### src/rtl/key_event_scan.sv
// rtl/key_event_scan.sv - synchronised, debounced active-low keys with a single-slot press-event output
// Optional auto-repeat of held keys is built when KEY_REPEAT_EN is defined.
module key_event_scan #(
    parameter int N_KEYS       = 4,
    parameter int DEBOUNCE_CYC = 1000000,
    parameter int REPEAT_DELAY = 25000000,
    parameter int REPEAT_RATE  = 5000000
) (
    input  logic                                        clk_50M,
    input  logic                                        rst_n,
    input  logic [N_KEYS-1:0]                           key_n,
    output logic [N_KEYS-1:0]                           key_state,
    output logic                                        evt_valid,
    input  logic                                        evt_ready,
    output logic [((N_KEYS > 1) ? $clog2(N_KEYS) : 1)-1:0] evt_key,
    output logic                                        evt_rpt,
    output logic                                        evt_ovf
);

    localparam int KW = (N_KEYS > 1) ? $clog2(N_KEYS) : 1;
    localparam int CW = $clog2(DEBOUNCE_CYC);
    localparam logic [CW-1:0] CNT_END = CW'(DEBOUNCE_CYC - 1);

    typedef enum logic {
        SLOT_EMPTY,
        SLOT_FULL
    } slot_t;

    logic [N_KEYS-1:0] sync_q1;
    logic [N_KEYS-1:0] sync_q2;
    logic [N_KEYS-1:0] level;
    logic [N_KEYS-1:0] differ;
    logic [N_KEYS-1:0] at_end;
    logic [N_KEYS-1:0] press_flip;
    logic [N_KEYS-1:0] release_flip;
    logic [N_KEYS-1:0] rpt_fire;
    logic [N_KEYS-1:0] new_evt;
    logic [N_KEYS-1:0] db_state;
    logic [CW-1:0]     db_cnt [N_KEYS];

    slot_t             slot_q;
    slot_t             slot_d;
    logic [N_KEYS-1:0] pending_q;
    logic [N_KEYS-1:0] pending_d;
    logic [N_KEYS-1:0] take_mask;
    logic [N_KEYS-1:0] accept;
    logic              take;
    logic              ovf_d;
    logic [KW-1:0]     sel;
    logic [KW-1:0]     evt_key_q;
    logic              evt_ovf_q;

    // Synchronisers idle at 1 so a key held through reset looks like a fresh press.
    always_ff @(posedge clk_50M or negedge rst_n) begin
        if (!rst_n) begin
            sync_q1 <= '1;
            sync_q2 <= '1;
        end else begin
            sync_q1 <= key_n;
            sync_q2 <= sync_q1;
        end
    end

    assign level = ~sync_q2;

    always_comb begin
        differ = level ^ db_state;
        at_end = '0;
        for (int i = 0; i < N_KEYS; i++) begin
            at_end[i] = (db_cnt[i] == CNT_END);
        end
        press_flip   = differ & at_end & level;
        release_flip = differ & at_end & ~level;
    end

    always_ff @(posedge clk_50M or negedge rst_n) begin
        if (!rst_n) begin
            db_state <= '0;
            for (int i = 0; i < N_KEYS; i++) begin
                db_cnt[i] <= '0;
            end
        end else begin
            for (int i = 0; i < N_KEYS; i++) begin
                if (!differ[i]) begin
                    db_cnt[i] <= '0;
                end else if (at_end[i]) begin
                    db_cnt[i]   <= '0;
                    db_state[i] <= level[i];
                end else begin
                    db_cnt[i] <= db_cnt[i] + 1'b1;
                end
            end
        end
    end

    assign new_evt = press_flip | rpt_fire;

    // Lowest-index pending key wins the slot.
    always_comb begin
        sel = '0;
        for (int i = N_KEYS - 1; i >= 0; i--) begin
            if (pending_q[i]) begin
                sel = KW'(i);
            end
        end
    end

    always_comb begin
        slot_d = slot_q;
        take   = 1'b0;
        if ((|pending_q) && (slot_q == SLOT_EMPTY || evt_ready)) begin
            take   = 1'b1;
            slot_d = SLOT_FULL;
        end else if (slot_q == SLOT_FULL && evt_ready) begin
            slot_d = SLOT_EMPTY;
        end
    end

    // A pending bit being drained this edge is free to take a new event.
    always_comb begin
        take_mask = '0;
        if (take) begin
            take_mask[sel] = 1'b1;
        end
        accept    = new_evt & ~(pending_q & ~take_mask);
        ovf_d     = |(new_evt & pending_q & ~take_mask);
        pending_d = (pending_q & ~take_mask) | accept;
    end

    always_ff @(posedge clk_50M or negedge rst_n) begin
        if (!rst_n) begin
            slot_q    <= SLOT_EMPTY;
            pending_q <= '0;
            evt_key_q <= '0;
            evt_ovf_q <= 1'b0;
        end else begin
            slot_q    <= slot_d;
            pending_q <= pending_d;
            evt_ovf_q <= evt_ovf_q | ovf_d;
            if (take) begin
                evt_key_q <= sel;
            end
        end
    end

`ifdef KEY_REPEAT_EN
    localparam int RMAX = (REPEAT_DELAY > REPEAT_RATE) ? REPEAT_DELAY : REPEAT_RATE;
    localparam int RW   = $clog2(RMAX) + 1;
    localparam logic [RW-1:0] DELAY_END = RW'(REPEAT_DELAY - 1);
    localparam logic [RW-1:0] RATE_END  = RW'(REPEAT_RATE - 1);

    logic [RW-1:0]     rpt_cnt [N_KEYS];
    logic [N_KEYS-1:0] rpt_first;
    logic [N_KEYS-1:0] pend_rpt_q;
    logic              evt_rpt_q;

    // No repeat on the edge where the key is being released.
    always_comb begin
        rpt_fire = '0;
        for (int i = 0; i < N_KEYS; i++) begin
            rpt_fire[i] = db_state[i] && !release_flip[i] &&
                          (rpt_cnt[i] == (rpt_first[i] ? DELAY_END : RATE_END));
        end
    end

    always_ff @(posedge clk_50M or negedge rst_n) begin
        if (!rst_n) begin
            rpt_first  <= '1;
            pend_rpt_q <= '0;
            evt_rpt_q  <= 1'b0;
            for (int i = 0; i < N_KEYS; i++) begin
                rpt_cnt[i] <= '0;
            end
        end else begin
            for (int i = 0; i < N_KEYS; i++) begin
                if (!db_state[i] || release_flip[i]) begin
                    rpt_cnt[i]   <= '0;
                    rpt_first[i] <= 1'b1;
                end else if (rpt_fire[i]) begin
                    rpt_cnt[i]   <= '0;
                    rpt_first[i] <= 1'b0;
                end else begin
                    rpt_cnt[i] <= rpt_cnt[i] + 1'b1;
                end
                if (accept[i]) begin
                    pend_rpt_q[i] <= rpt_fire[i];
                end
            end
            if (take) begin
                evt_rpt_q <= pend_rpt_q[sel];
            end
        end
    end

    assign evt_rpt = evt_rpt_q;
`else
    assign rpt_fire = '0;
    assign evt_rpt  = 1'b0;
`endif

    assign key_state = db_state;
    assign evt_valid = (slot_q == SLOT_FULL);
    assign evt_key   = evt_key_q;
    assign evt_ovf   = evt_ovf_q;

endmodule

### config.mk
export PLATFORM = asap7
export DESIGN_NAME = key_event_scan
export DESIGN_NICKNAME = d
export VERILOG_FILES = /design/src/rtl/key_event_scan.sv
export SDC_FILE = /design/constraint.sdc
export NUM_CORES = 1
export LEC_CHECK = 0
export BUFFER_PORTS_ARGS = -buffer_cell BUFx2_ASAP7_75t_R
export CORE_MARGIN = 1
export CORE_UTILIZATION = 45
export CORNER = BC
export DETAILED_ROUTE_END_ITERATION = 6
export PLACE_DENSITY = 0.65
export RECOVER_POWER = 100
export SLEW_MARGIN = 20
export SYNTH_ARGS = -nofsm -noshare
export SYNTH_HDL_FRONTEND = slang
export SYNTH_SLANG_ARGS = --single-unit
### constraint.sdc
# times in ps, capacitances in fF
create_clock -name clk_50M -period 580 [get_ports clk_50M]
set_input_delay 58 -clock clk_50M [delete_from_list [all_inputs] [get_ports clk_50M]]
set_output_delay 58 -clock clk_50M [all_outputs]
set_load 1 [all_outputs]
### asap7_excerpts/config.mk
# From asap7/config.mk (excerpt)
# The design's config.mk overrides what is set with ?=.
export DONT_USE_CELLS          = *x1p*_ASAP7* *xp*_ASAP7*
export DONT_USE_CELLS          += SDF* ICG*
export MIN_ROUTING_LAYER       ?= M2
export MIN_CLK_ROUTING_LAYER   ?= M4
export MAX_ROUTING_LAYER       ?= M7
### asap7_excerpts/tech.lef
# From asap7/lef/asap7_tech_1x_201209.lef (excerpt)
LAYER M1
  TYPE ROUTING ;
  DIRECTION VERTICAL ;
  PITCH 0.036 ;
  WIDTH 0.018 ;
END M1
LAYER M2
  TYPE ROUTING ;
  DIRECTION HORIZONTAL ;
  WIDTH 0.018 ;
  PITCH 0.045 0.036 ;
END M2
LAYER M3
  TYPE ROUTING ;
  DIRECTION VERTICAL ;
  PITCH 0.036 ;
  WIDTH 0.018 ;
END M3
LAYER M4
  TYPE ROUTING ;
  DIRECTION HORIZONTAL ;
  PITCH 0.048 ;
  WIDTH 0.024 ;
END M4
LAYER M5
  TYPE ROUTING ;
  DIRECTION VERTICAL ;
  PITCH 0.048 ;
  WIDTH 0.024 ;
END M5
LAYER M6
  TYPE ROUTING ;
  DIRECTION HORIZONTAL ;
  PITCH 0.064 ;
  WIDTH 0.032 ;
END M6
LAYER M7
  TYPE ROUTING ;
  DIRECTION VERTICAL ;
  PITCH 0.064 ;
  WIDTH 0.032 ;
  TYPE ROUTING ;
  DIRECTION VERTICAL ;
END M7
# From asap7/lef/asap7sc7p5t_28_R_1x_220121a.lef (excerpt)
SITE asap7sc7p5t
  CLASS CORE ;
  SIZE 0.054 BY 0.270 ;
END asap7sc7p5t
### asap7_excerpts/setRC.tcl
# From asap7/setRC.tcl (excerpt)
# Resistance in kohm and capacitance in fF, per um of wire. Final timing uses extracted values instead.
set_layer_rc -layer M2 -resistance 4.62311E-02 -capacitance 1.84542E-01
set_layer_rc -layer M3 -resistance 3.63251E-02 -capacitance 1.53955E-01
set_layer_rc -layer M4 -resistance 2.03083E-02 -capacitance 1.89434E-01
set_layer_rc -layer M5 -resistance 1.93005E-02 -capacitance 1.71593E-01
set_layer_rc -layer M6 -resistance 1.18619E-02 -capacitance 1.76146E-01
set_layer_rc -layer M7 -resistance 1.25311E-02 -capacitance 1.47030E-01
set_wire_rc -signal -resistance 3.23151E-02 -capacitance 1.73323E-01
set_wire_rc -clock -resistance 5.13971E-02 -capacitance 1.44549E-01
### asap7_excerpts/cells.lib
/* An excerpt, not the whole library; the values are those that the flow read. Cells: for some kinds
   of gate, the type with the most instances after synthesis (run 1). It also covers part of the
   worst setup path after layout (run 1). Delay tables are given for some arcs of that path, cut to
   the rows and columns near its slews and loads. Of an arc's conditions, only those that set its
   delay on the path are kept. All files have the units and conditions of the first. Other cells,
   attributes and tables are omitted. */
/* asap7/lib/NLDM/asap7sc7p5t_OA_RVT_FF_nldm_211120.lib.gz */
library (asap7sc7p5t_OA_RVT_FF_nldm_211120) {
  delay_model : table_lookup;
  capacitive_load_unit (1,ff);
  leakage_power_unit : "1pW";
  time_unit : "1ps";
  voltage_unit : "1V";
  nom_temperature : 0;
  nom_voltage : 0.77;
  operating_conditions (PVT_0P77V_0C) {
    process : 1;
    temperature : 0;
    voltage : 0.77;
  }
  lu_table_template (delay_template_7x7_x1) {
    variable_1 : input_net_transition;
    variable_2 : total_output_net_capacitance;
  }
  cell (OA211x2_ASAP7_75t_R) {
    area : 0.11664;
    pin (Y) {
      direction : output;
      function : "(A1 * B * C) + (A2 * B * C)";
      timing () {
        related_pin : "C";
        timing_sense : positive_unate;
        timing_type : combinational;
        when : "(A1 * A2 * B)";
        cell_fall (delay_template_7x7_x1) {
          index_1 ("20, 40");
          index_2 ("1.44, 2.88");
          values ( \
            "31.9513, 34.8739", \
            "39.046, 41.9706" \
          );
        }
      }
    }
    pin (A1) {
      direction : input;
      capacitance : 0.541166;
    }
    pin (A2) {
      direction : input;
      capacitance : 0.570419;
    }
    pin (B) {
      direction : input;
      capacitance : 0.437017;
    }
    pin (C) {
      direction : input;
      capacitance : 0.447261;
    }
  }
}
/* asap7/lib/NLDM/asap7sc7p5t_SIMPLE_RVT_FF_nldm_211120.lib.gz */
library (asap7sc7p5t_SIMPLE_RVT_FF_nldm_250407) {
  lu_table_template (delay_template_7x7) {
    variable_1 : input_net_transition;
    variable_2 : total_output_net_capacitance;
  }
  cell (AND2x2_ASAP7_75t_R) {
    area : 0.08748;
    pin (Y) {
      direction : output;
      function : "(A * B)";
      timing () {
        related_pin : "B";
        timing_sense : positive_unate;
        timing_type : combinational;
        cell_fall (delay_template_7x7) {
          index_1 ("20, 40");
          index_2 ("5.76, 11.52");
          values ( \
            "24.8384, 31.8057", \
            "29.8863, 36.932" \
          );
        }
      }
    }
    pin (A) {
      direction : input;
      capacitance : 0.565527;
    }
    pin (B) {
      direction : input;
      capacitance : 0.577011;
    }
  }
  cell (AND3x1_ASAP7_75t_R) {
    area : 0.08748;
    cell_leakage_power : 64.4823;
    leakage_power () {
      value : 64.4823;
    }
    pin (Y) {
      direction : output;
      function : "(A * B * C)";
    }
    pin (A) {
      direction : input;
      capacitance : 0.653322;
    }
    pin (B) {
      direction : input;
      capacitance : 0.612447;
    }
    pin (C) {
      direction : input;
      capacitance : 0.645417;
    }
  }
  cell (NAND2x1_ASAP7_75t_R) {
    area : 0.08748;
    cell_leakage_power : 73.0228;
    leakage_power () {
      value : 73.0228;
    }
    pin (Y) {
      direction : output;
      function : "(!A) + (!B)";
    }
    pin (A) {
      direction : input;
      capacitance : 1.07898;
    }
    pin (B) {
      direction : input;
      capacitance : 1.08055;
    }
  }
  cell (OR3x1_ASAP7_75t_R) {
    area : 0.08748;
    cell_leakage_power : 72.8067;
    leakage_power () {
      value : 72.8067;
    }
    pin (Y) {
      direction : output;
      function : "(A) + (B) + (C)";
      timing () {
        related_pin : "A";
        timing_sense : positive_unate;
        timing_type : combinational;
        cell_fall (delay_template_7x7) {
          index_1 ("10, 20, 40");
          index_2 ("1.44, 2.88, 5.76");
          values ( \
            "21.7854, 26.045, 33.4353", \
            "24.6317, 28.8915, 36.2849", \
            "29.1725, 33.542, 41.0852" \
          );
        }
      }
    }
    pin (A) {
      direction : input;
      capacitance : 0.653695;
    }
    pin (B) {
      direction : input;
      capacitance : 0.613187;
    }
    pin (C) {
      direction : input;
      capacitance : 0.646268;
    }
  }
  cell (OR5x1_ASAP7_75t_R) {
    area : 0.11664;
    pin (Y) {
      direction : output;
      function : "(A) + (B) + (C) + (D) + (E)";
      timing () {
        related_pin : "D";
        timing_sense : positive_unate;
        timing_type : combinational;
        cell_fall (delay_template_7x7) {
          index_1 ("40, 80");
          index_2 ("1.44, 2.88");
          values ( \
            "39.5975, 44.7668", \
            "43.5131, 48.8743" \
          );
        }
      }
      timing () {
        related_pin : "E";
        timing_sense : positive_unate;
        timing_type : combinational;
        cell_fall (delay_template_7x7) {
          index_1 ("10, 20, 40");
          index_2 ("5.76, 11.52, 23.04");
          values ( \
            "49.1681, 63.9006, 91.1815", \
            "50.6051, 65.3382, 92.6386", \
            "53.0345, 67.7755, 95.0875" \
          );
        }
      }
    }
    pin (A) {
      direction : input;
      capacitance : 0.56734;
    }
    pin (B) {
      direction : input;
      capacitance : 0.522478;
    }
    pin (C) {
      direction : input;
      capacitance : 0.520474;
    }
    pin (D) {
      direction : input;
      capacitance : 0.52088;
    }
    pin (E) {
      direction : input;
      capacitance : 0.561649;
    }
  }
}
/* asap7/lib/NLDM/asap7sc7p5t_SEQ_RVT_FF_nldm_220123.lib */
library (asap7sc7p5t_SEQ_RVT_FF_nldm_220123) {
  lu_table_template (delay_template_7x7) {
    variable_1 : input_net_transition;
    variable_2 : total_output_net_capacitance;
  }
  cell (DFFASRHQNx1_ASAP7_75t_R) {
    area : 0.37908;
    leakage_power () {
      value : 190.671;
    }
    pin (QN) {
      direction : output;
      function : "IQN";
      timing () {
        related_pin : "CLK";
        timing_sense : non_unate;
        timing_type : rising_edge;
        cell_fall (delay_template_7x7) {
          index_1 ("20, 40");
          index_2 ("1.44, 2.88, 5.76");
          values ( \
            "44.7739, 51.0991, 60.73", \
            "48.9207, 55.2367, 64.8754" \
          );
        }
      }
    }
    pin (CLK) {
      direction : input;
      capacitance : 0.503152;
    }
    pin (D) {
      direction : input;
      capacitance : 0.623429;
    }
    pin (RESETN) {
      direction : input;
      capacitance : 0.802909;
    }
    pin (SETN) {
      direction : input;
      capacitance : 1.16446;
    }
    ff (IQN,IQNN) {
      clear : "!SETN";
      clocked_on : "CLK";
      next_state : "!D";
      preset : "!RESETN";
    }
  }
}
## Cells and area after synthesis (run 1), for the excerpt's cell types

Cells by type:

| cell type | count | total area (um2) |
|---|---|---|
| DFFASRHQNx1 | 100 | 37.908 |
| AND3x1 | 59 | 5.161 |
| NAND2x1 | 51 | 4.461 |
| OR3x1 | 33 | 2.887 |
| AND2x2 | 19 | 1.662 |
| OR5x1 | 9 | 1.050 |
| OA211x2 | 6 | 0.700 |
| types not in the excerpt (27) | 165 | 16.432 |
| total | 442 | 70.261 |

## Slew, load and delay along the final worst setup path (run 1)

Extracted parasitics: loads include the wires, and delays are computed at the effective capacitance, not at the whole load.

| launch | value |
|---|---|
| path type | flip-flop to flip-flop |
| launch clock arrival | 48.1 ps |

Arcs:

| cell type | pins | transitions | wire delay to the input (ps) | input transition (ps) | fanout | load (fF) | arc delay (ps) |
|---|---|---|---|---|---|---|---|
| DFFASRHQNx1 | CLK->QN | rise->fall | 0.0 | 21.2 | 5 | 4.68 | 57.2 |
| OR5x1 | E->Y | fall->fall | 0.4 | 37.6 | 9 | 7.15 | 55.7 |
| OR5x1 | D->Y | fall->fall | 1.5 | 45.8 | 2 | 1.64 | 40.8 |
| OR3x1 | A->Y | fall->fall | 0.2 | 16.9 | 6 | 5.61 | 34.5 |
| AND2x2 | B->Y | fall->fall | 0.5 | 33.6 | 8 | 6.50 | 28.6 |
| OA211x2 | C->Y | fall->fall | 1.5 | 21.5 | 1 | 0.70 | 31.0 |

| at the end point | value |
|---|---|
| arrival time | 300.1 ps |
| required time | 625.7 ps |
| path slack | 325.6 ps |

==> results of run 1 <==
logic make-up after synthesis:
| group | count (synthesis) | share of synthesized area |
|---|---|---|
| AOI/OAI and AO/OA | 38 | 0.0606 |
| xor gates and xnor gates | 21 | 0.0481 |
| buffers and inverters | 42 | 0.0313 |
| DFF | 100 | 0.540 |
| other | 2 | 0.00125 |
| and+or+nand+nor | 239 | 0.319 |
synth_stat cells (2+ instances only):
library cell and instances:
NAND3x1 4, AND4x1 10, AO32x1 2, AO21x1 6
OR4x2 2, INVx1 31, DFFASRHQNx1 100, OA211x2 6
AND3x1 59, OAI21x1 18, NAND2x1 51, OR5x1 9
OR4x1 19, AND2x2 19, OR3x1 33, OR2x4 3
XNOR2x2 6, OR3x4 3, BUFx3 3, XOR2x2 14
NOR2x1 7, OA21x2 4, BUFx2 8, OR2x2 14
NOR3x1 2
flip-flops by register name, summed over array words and instances (netlist names):
signal / cells
evt_key: 2
sync_q2: 4
db_cnt: 80
evt_valid: 1
key_state: 4
pending_q: 4
evt_ovf: 1
sync_q1: 4
area by class of cell:
cell class,count,area (um^2)
clock buffer,15,2.08
clock inverter,1,0.102
fill,814,71.3
inverter,31,1.36
multi-input combinational,298,30.0
sequential,100,37.9
tap,90,2.62
tie,101,4.42
timing repair buffer,15,1.09
report_power, final:
part | switching, mW | internal [mW] | total [mW]
clock | 0.0853 | 0.0926 | 0.178
sequential | 0.00468 | 0.155 | 0.159
combinational | 0.0175 | 0.00776 | 0.0253
total | 0.108 | 0.255 | 0.363
worst reg2reg max path, delay by kind of cell, from the launching register on:
family | cells | stage delay [ps]
compound gates | 1 | 32
flops | 1 | 57
simple gates | 4 | 162
stage by stage:
stage / cells / util / area [um^2]
after floorplan: 541 / - / 74.6
after global placement: 635 / 0.514 / 77.5
after detailed placement: 635 / 0.514 / 77.5
after CTS: 651 / 0.528 / 79.7
after global routing: 651 / 0.527 / 79.6
final: 651 / 0.527 / 79.6
metal layers:
metal	part of all wire	up-vias	wire length, um
M2	0.42	2536	449
M6	0	0	0
M1	-	1655	-
M3	0.51	149	547
M4	0.048	22	51
M7	0	-	0
M5	0.022	0	24
worst max path at each step:
| stage | from | slack (ps) | endpoint | cells past startpoint |
|---|---|---|---|---|
| final | db_cnt[60] | 326 | db_cnt[74] | 5 |
| after floorplan | db_cnt[40] | 345 | db_cnt[55] | 6 |
| after CTS | db_cnt[20] | 326 | db_cnt[37] | 5 |
| after global placement | db_cnt[20] | 333 | db_cnt[37] | 5 |
| after global routing | db_cnt[20] | 321 | db_cnt[37] | 5 |
| after detailed placement | db_cnt[20] | 330 | db_cnt[37] | 5 |
==> flow_summary_export.csv, run 1 <==
group,metric,value,unit
outcome,outcome,"finished clean",
sta,rsz0062_at_grt,"false",
setup_path,critPathMostFrequentCell,"OR5x1",
routing,routedWlPerCell,1.65,um
setup_path,end_kind,"flop",
global_route,busiest_layer,"M2",
floorplan,num_rows,45,
floorplan,fp.dieW,14.5,um
routing,firstDrtPassIters,4,
setup_path,cp_slowest_stage_delay,57,ps
setup_path,ff2ff_path_depth,5,
run,cap_violations,0,
floorplan,initial_utilization,0.466,
routing,drt_iter0_markers,120,
hold_path,hold_path_end,"sync_q1[3]",
pwr,power_density,4560,mW/mm^2
place,port_buffers,14,
cells_and_area,n_antenna_cell,0,
clock_network,clock_latency,50,ps
hold_path,hold_class,"in -> reg",
synth,yosysUniqueCellTypes,34,
routing,vias,4362,
sta,min_period_over_period,0.439,
sta,setup_viol,0,
setup_path,path_cells,"OR5x1 -> OR5x1 -> OR3x1 -> AND2x2 -> OA211x2",
synth,synth.area.top_cells,"DFFASRHQNx1 (54%), AND3x1 (7.3%), NAND2x1 (6.3%)",
floorplan,boundaryPins,16,
sta,hold_viol_final,0,
synth,synth_warnings,1,
pwr,leakagePower,34.7,nW
clock_network,path_clk_slew,21,ps
setup_path,cp_slowest_cell,"DFFASRHQNx1",
routing,viasPerCell,6.70,
sta,min_period,254,ps
global_route,grt_use_m4,0.0157,
hold_path,min_delay_path_depth,1,
floorplan,die-area,210,um^2
synth,synth_area_leader_cell,"DFFASRHQNx1",
setup_path,r2r_start,"db_cnt[60]",
clock_network,cts.sinks,100,
clock_network,postCtsSetupBuffers,0,
sta,tightest_slew,189,ps
clock_network,cts_tree,"built",
clock_network,ctsResizeCount,0,
setup_path,required,626,ps
hold_path,hp-start,"key_n[3]",
setup_path,cp.buffers_inverters,0,
sta,slew_violations,0,
cells_and_area,layout.nets,563,
synth,ys_async_sr_fraction,1.00,
setup_path,reg2reg_slack,326,ps
cells_and_area,layout-drive-gt1-share,0.185,
setup_path,path_max_fanout,9,
synth,ys_seq_area_frac,0.540,
synth,syn_avg_cell_area,0.159,um^2
clock_network,cts_hold_buf,0,
clock_network,cts_max_level,3,
clock_network,clk_path_buf_depth,2,
global_route,grt_use_total,0.0670,
floorplan,core,151,um^2
setup_path,critPathKind,"reg -> reg",
place,hpwl,750,um
routing,ant_nets,0,
clock_network,cts_buffers,9,
sta,fin_ws,326,ps
cells_and_area,layout_common_cells,"DFFASRHQNx1 (100), TIEHIx1 (100), AND3x1 (59)",
setup_path,startpoint_type,"flop",
setup_path,arrival,300,ps
cells_and_area,area_growth,13.3,%
global_route,grt_max_degree,55,
global_route,gr-usage-m2,0.156,
global_route,grt-ovfl-total,0,
sta,relSlewSlack,0.409,
synth,synth_seq_cells,100,
pwr,p_total,0.363,mW
routing,wirelength,1.07,mm
sta,skew,3.68,ps
global_route,grtUsagem3,0.134,
global_route,grt_first_pass_wirelength,1.85,mm
floorplan,die_h,14.5,um
setup_path,cp_top_family,"simple AND/OR/NAND/NOR gates",
global_route,grt_pass1_vias,4124,
routing,drc,0,
synth,netlist_area,70.3,um^2
sta,fmax,3.93,GHz
place,pre_cts_slack,330,ps
pwr,irDropWorstVdd,0.00153,V
clock_network,cts_root_buf,"BUFx4",
synth,synthCells,442,
sta,holdWs,5.11,ps
setup_path,r2r_end,"db_cnt[74]",
synth,synth_top_area_frac,0.540,
synth,synth-main-ff-cell,"DFFASRHQNx1",
sta,fin_tns_setup,0,ps
place,globalplace.congestion,0.547,
Note: power is estimated with default switching activity, not from simulation.
==> run 2, diff against run 1 <==
==> constraint.sdc (replaced) <==
# times in ps, capacitances in fF
create_clock -name clk_50M -period 250 [get_ports clk_50M]
set_input_delay 25 -clock clk_50M [delete_from_list [all_inputs] [get_ports clk_50M]]
set_output_delay 25 -clock clk_50M [all_outputs]
set_load 1 [all_outputs]
==> run 2 against run 1 <==
- sequential power up 130%
- power up 120%
- utilization up 1.4 points
- clock power up 110%
- largest power group unchanged
- highest routed layer unchanged
==> flow_summary_export.csv, run 2 (synthesized netlist as in run 1, its figures left out) <==
group,metric,value,unit
routing,wirelength,1.14,mm
sta,tightest_slew,140,ps
pwr,power_density,9960,mW/mm^2
global_route,grt_use_m4,0.0249,
pwr,leakagePower,36.6,nW
cells_and_area,layout.cells.non_filler,682,
hold_path,hold_class,"in -> async",
sta,skew,4.20,ps
sta,slew_violations,0,
floorplan,die_h,14.5,um
setup_path,end_kind,"flop",
floorplan,num_rows,45,
floorplan,initial_utilization,0.466,
cells_and_area,area_growth,16.3,%
sta,min_period_over_period,0.948,
floorplan,boundaryPins,16,
cells_and_area,layout-drive-gt1-share,0.228,
clock_network,cts_max_level,3,
routing,ant_nets,0,
global_route,grt-ovfl-total,0,
pwr,p_total,0.814,mW
place,port_buffers,14,
clock_network,cts_buffers,9,
routing,drt_iter0_markers,78,
setup_path,critPathKind,"reg -> reg",
cells_and_area,layout.nets,594,
cells_and_area,multiInputGateArea,30.0,um^2
cells_and_area,nFillCells,779,
outcome,outcome,"finished clean",
setup_path,startpoint_type,"flop",
setup_path,arrival,283,ps
routing,wl_m2,442,um
place,hpwl,817,um
global_route,grt_pass1_vias,4175,
routing,routedWlPerCell,1.67,um
place,globalplace.congestion,0.528,
clock_network,clk_path_buf_depth,2,
clock_network,cts_tree,"built",
routing,vias,4530,
clock_network,cts_hold_buf,14,
sta,min_period,237,ps
cells_and_area,n_antenna_cell,0,
clock_network,cts_root_buf,"BUFx4",
sta,relSlewSlack,0.562,
setup_path,required,296,ps
sta,setup_viol,0,
clock_network,postCtsSetupBuffers,0,
routing,wl_m4,68,um
cells_and_area,regArea,37.9,um^2
run,cap_violations,0,
clock_network,ctsResizeCount,0,
global_route,busiest_layer,"M2",
floorplan,die-area,210,um^2
setup_path,path_max_fanout,9,
place,placedCellCount,652,
floorplan,fp.dieW,14.5,um
sta,rsz0062_at_grt,"false",
cells_and_area,largest_reg_flops,80,
global_route,grt_use_total,0.0695,
sta,fin_tns_setup,0,ps
global_route,grtUsagem3,0.146,
routing,firstDrtPassIters,3,
global_route,grt_first_pass_wirelength,1.91,mm
clock_network,path_clk_slew,20,ps
global_route,grt_max_degree,38,
routing,drc,0,
floorplan,core,151,um^2
clock_network,cts.sinks,100,
pwr,irDropWorstVdd,0.00318,V
routing,viasPerCell,6.64,
global_route,gr-usage-m2,0.153,
sta,hold_viol_final,0,
sta,fmax,4.22,GHz
clock_network,clock_latency,50,ps
routing,route.m3.wl,612,um
cells_and_area,largest-register,"db_cnt",
cells_and_area,layout_common_cells,"DFFASRHQNx1 (100), TIEHIx1 (100), AND3x1 (59)",
run 2: cell types whose count changed in the layout (fill, tap and decap cells not counted), sizes merged:
cell and delta:
BUF +28, INV +3
run 2: final cells by class:
type / instances / share of cell area
clock buffer: 12 / 0.0191
clock inverter: 4 / 0.00410
inverter: 31 / 0.0166
multi-input combinational: 298 / 0.368
sequential: 100 / 0.464
tap: 90 / 0.0321
tie: 101 / 0.0541
timing repair buffer: 46 / 0.0421
run 2: per-stage QoR:
stage          area [um^2]  hold slack (ps)  worst slack (ps)   util
6_report              81.7             6.26              13.1  0.541
5_1_grt               81.7             3.98              6.68  0.541
4_1_cts               81.9             4.68              15.6  0.543
3_5_place_dp          79.0             26.1              19.2  0.524
3_3_place_gp          79.0             26.1              22.0  0.524
2_1_floorplan         74.6           -0.792              14.9      -
run 2: where the power goes:
group / total (mW) / internal [mW] / switching, mW / leakage (nW)
sequential: 0.365 / 0.359 / 0.00683 / 10.2
clock: 0.373 / 0.168 / 0.205 / 1.54
combinational: 0.0755 / 0.0276 / 0.0478 / 24.8
total: 0.814 / 0.554 / 0.260 / 36.6
run 2: final timing paths:
check,from,end,slack (ps),cells after the start
max,db_cnt[62],db_cnt[74],13,5
min,rst_n,db_cnt[68],6,2
max reg2reg,db_cnt[62],db_cnt[74],13,5
min reg2reg,sync_q1[1],sync_q2[1],30,1
max in group asynchronous,rst_n,db_cnt[15],158,3
min in group clk_50M,key_n[2],sync_q1[2],7,4
run 2: worst max-delay path, cell delays in order, from the launching register on:
cell and delay, ps:
DFFASRHQNx1 51, OR5x1 53, OR5x1 40, OR3x1 35, AND2x4 24, OA211x2 28
run 2: per-layer routing:
| layer | part of all wire | up-vias |
|---|---|---|
| M7 | 0 | - |
| M5 | 0.015 | 0 |
| M1 | - | 1717 |
| M3 | 0.54 | 177 |
| M6 | 0 | 0 |
| M2 | 0.39 | 2616 |
| M4 | 0.060 | 20 |
==> run 3, diff against run 2 <==
--- a/config.mk
+++ b/config.mk
@@ -11,7 +11,7 @@
 export CORNER = BC
 export DETAILED_ROUTE_END_ITERATION = 6
 export PLACE_DENSITY = 0.65
-export RECOVER_POWER = 100
+export RECOVER_POWER = 25
 export SLEW_MARGIN = 20
 export SYNTH_ARGS = -nofsm -noshare
 export SYNTH_HDL_FRONTEND = slang
==> constraint.sdc (replaced) <==
# times in ps, capacitances in fF
create_clock -name clk_50M -period 250 [get_ports clk_50M]
set_input_delay 25 -clock clk_50M [delete_from_list [all_inputs] [get_ports clk_50M]]
set_output_delay 25 -clock clk_50M [all_outputs]
set_load 0.5 [all_outputs]
==> run 3 against run 2 <==
- fmax is 0.79% higher
- power is 0.19% higher
- critical endpoint is now db_cnt[19]
- first-iteration DRC count is 7.7% higher
==> flow_summary_export.csv, run 3 (synthesized netlist as in run 1, its figures left out) <==
group,metric,value,unit
outcome,outcome,"finished clean",
global_route,grt_pass1_vias,4175,
routing,wl_m4,67,um
clock_network,clock_latency,50,ps
routing,route.m3.wl,610,um
routing,ant_nets,0,
clock_network,clk_path_buf_depth,2,
setup_path,startpoint_type,"flop",
setup_path,required,287,ps
clock_network,postCtsSetupBuffers,0,
routing,routedWlPerCell,1.67,um
floorplan,die_h,14.5,um
cells_and_area,area_growth,16.6,%
routing,wl_m2,442,um
pwr,power_density,9950,mW/mm^2
routing,drc,0,
floorplan,boundaryPins,16,
cells_and_area,layout_common_cells,"DFFASRHQNx1 (100), TIEHIx1 (100), AND3x1 (59)",
place,dpl-instance-area,79.0,um^2
floorplan,die-area,210,um^2
sta,skew,4.07,ps
cells_and_area,largest-register,"db_cnt",
sta,setup_viol,0,
sta,tightest_slew,143,ps
clock_network,cts_buffers,9,
sta,relSlewSlack,0.553,
setup_path,path_max_fanout,10,
pwr,irDropWorstVdd,0.00314,V
routing,vias,4509,
setup_path,critPathKind,"reg -> reg",
sta,min_period,235,ps
sta,rsz0062_at_grt,"false",
global_route,grt_use_total,0.0695,
clock_network,cts_max_level,3,
global_route,grt_max_degree,38,
setup_path,arrival,272,ps
sta,fmax,4.25,GHz
cells_and_area,largest_reg_flops,80,
floorplan,fp.dieW,14.5,um
setup_path,end_kind,"flop",
routing,firstDrtPassIters,3,
routing,viasPerCell,6.61,
routing,wirelength,1.14,mm
place,globalplace.congestion,0.528,
cells_and_area,layout-drive-gt1-share,0.230,
global_route,grt_first_pass_wirelength,1.91,mm
clock_network,path_clk_slew,21,ps
cells_and_area,n_antenna_cell,0,
run,cap_violations,0,
floorplan,num_rows,45,
routing,drt_iter0_markers,84,
clock_network,cts.sinks,100,
sta,slew_violations,0,
sta,fin_tns_setup,0,ps
hold_path,hold_class,"in -> async",
place,hpwl,817,um
clock_network,cts_tree,"built",
cells_and_area,layout.nets,594,
global_route,grt-ovfl-total,0,
place,port_buffers,14,
floorplan,core,151,um^2
sta,min_period_over_period,0.940,
sta,hold_viol_final,0,
clock_network,cts_root_buf,"BUFx4",
pwr,leakagePower,37.0,nW
floorplan,initial_utilization,0.466,
cells_and_area,design_area,81.9,um^2
run 3: cell count changes in the layout (fill, tap and decap cells not counted):
cell | before | now
OR3x2 | 0 | 1
BUFx2 | 40 | 29
BUFx6f | 0 | 1
BUFx3 | 6 | 16
OR3x1 | 34 | 33
run 3: layout make-up:
type	instances	area, um^2
clock buffers	12	1.56
clock inverters	4	0.335
fillers	766	69.0
inverters	31	1.36
multi-input cells	298	30.1
flip-flops and latches	100	37.9
well taps	90	2.62
tie cells	101	4.42
repair buffers	46	3.66
run 3: repair_timing:
action,CTS,global route
hold buffers,14,0
hold endpoints to repair,17,0
gates resized for setup,0,0
run 3: worst max-delay path: stages (launching register included):
cell and delay [ps]:
DFFASRHQNx1 51, OR5x1 48, OR4x1 51, OR3x1 32, XOR2x2 26, AND2x2 14
run 3: final timing paths:
path,start,end,slack (ps),depth (start not counted)
max,db_cnt[2],db_cnt[19],15,5
min,rst_n,db_cnt[68],7,2
max reg2reg,db_cnt[2],db_cnt[19],15,5
min reg2reg,sync_q1[1],sync_q2[1],30,1
max in group asynchronous,rst_n,db_cnt[38],165,3
min in group clk_50M,key_n[2],sync_q1[2],7,4
run 3: stage by stage:
| step | hold WS (ps) | setup WS (ps) | cells | total power, mW | utilization |
|---|---|---|---|---|---|
| after floorplan | -0.792 | 14.9 | 541 | 0.422 | - |
| after global placement | 26.1 | 22.0 | 652 | 0.449 | 0.524 |
| after detailed placement | 26.1 | 19.2 | 652 | 0.449 | 0.524 |
| after CTS | 4.68 | 15.6 | 682 | 0.824 | 0.543 |
| after global routing | 3.98 | 8.45 | 682 | 0.847 | 0.543 |
| final | 6.94 | 15.0 | 682 | 0.815 | 0.543 |
run 3: per-layer routing:
metal,GRT usage,part of all wire,up-vias
M4,0.0249,0.059,20
M1,-,-,1717
M6,0,0,0
M3,0.146,0.54,175
M7,0,0,-
M2,0.153,0.39,2597
M5,0.0151,0.015,0
run 3: power by group:
group | total, mW | leakage (nW) | internal (mW) | switching (mW)
sequential | 0.365 | 10.2 | 0.359 | 0.00692
combinational | 0.0770 | 25.3 | 0.0293 | 0.0477
clock | 0.373 | 1.54 | 0.168 | 0.205
total | 0.815 | 37.0 | 0.556 | 0.260
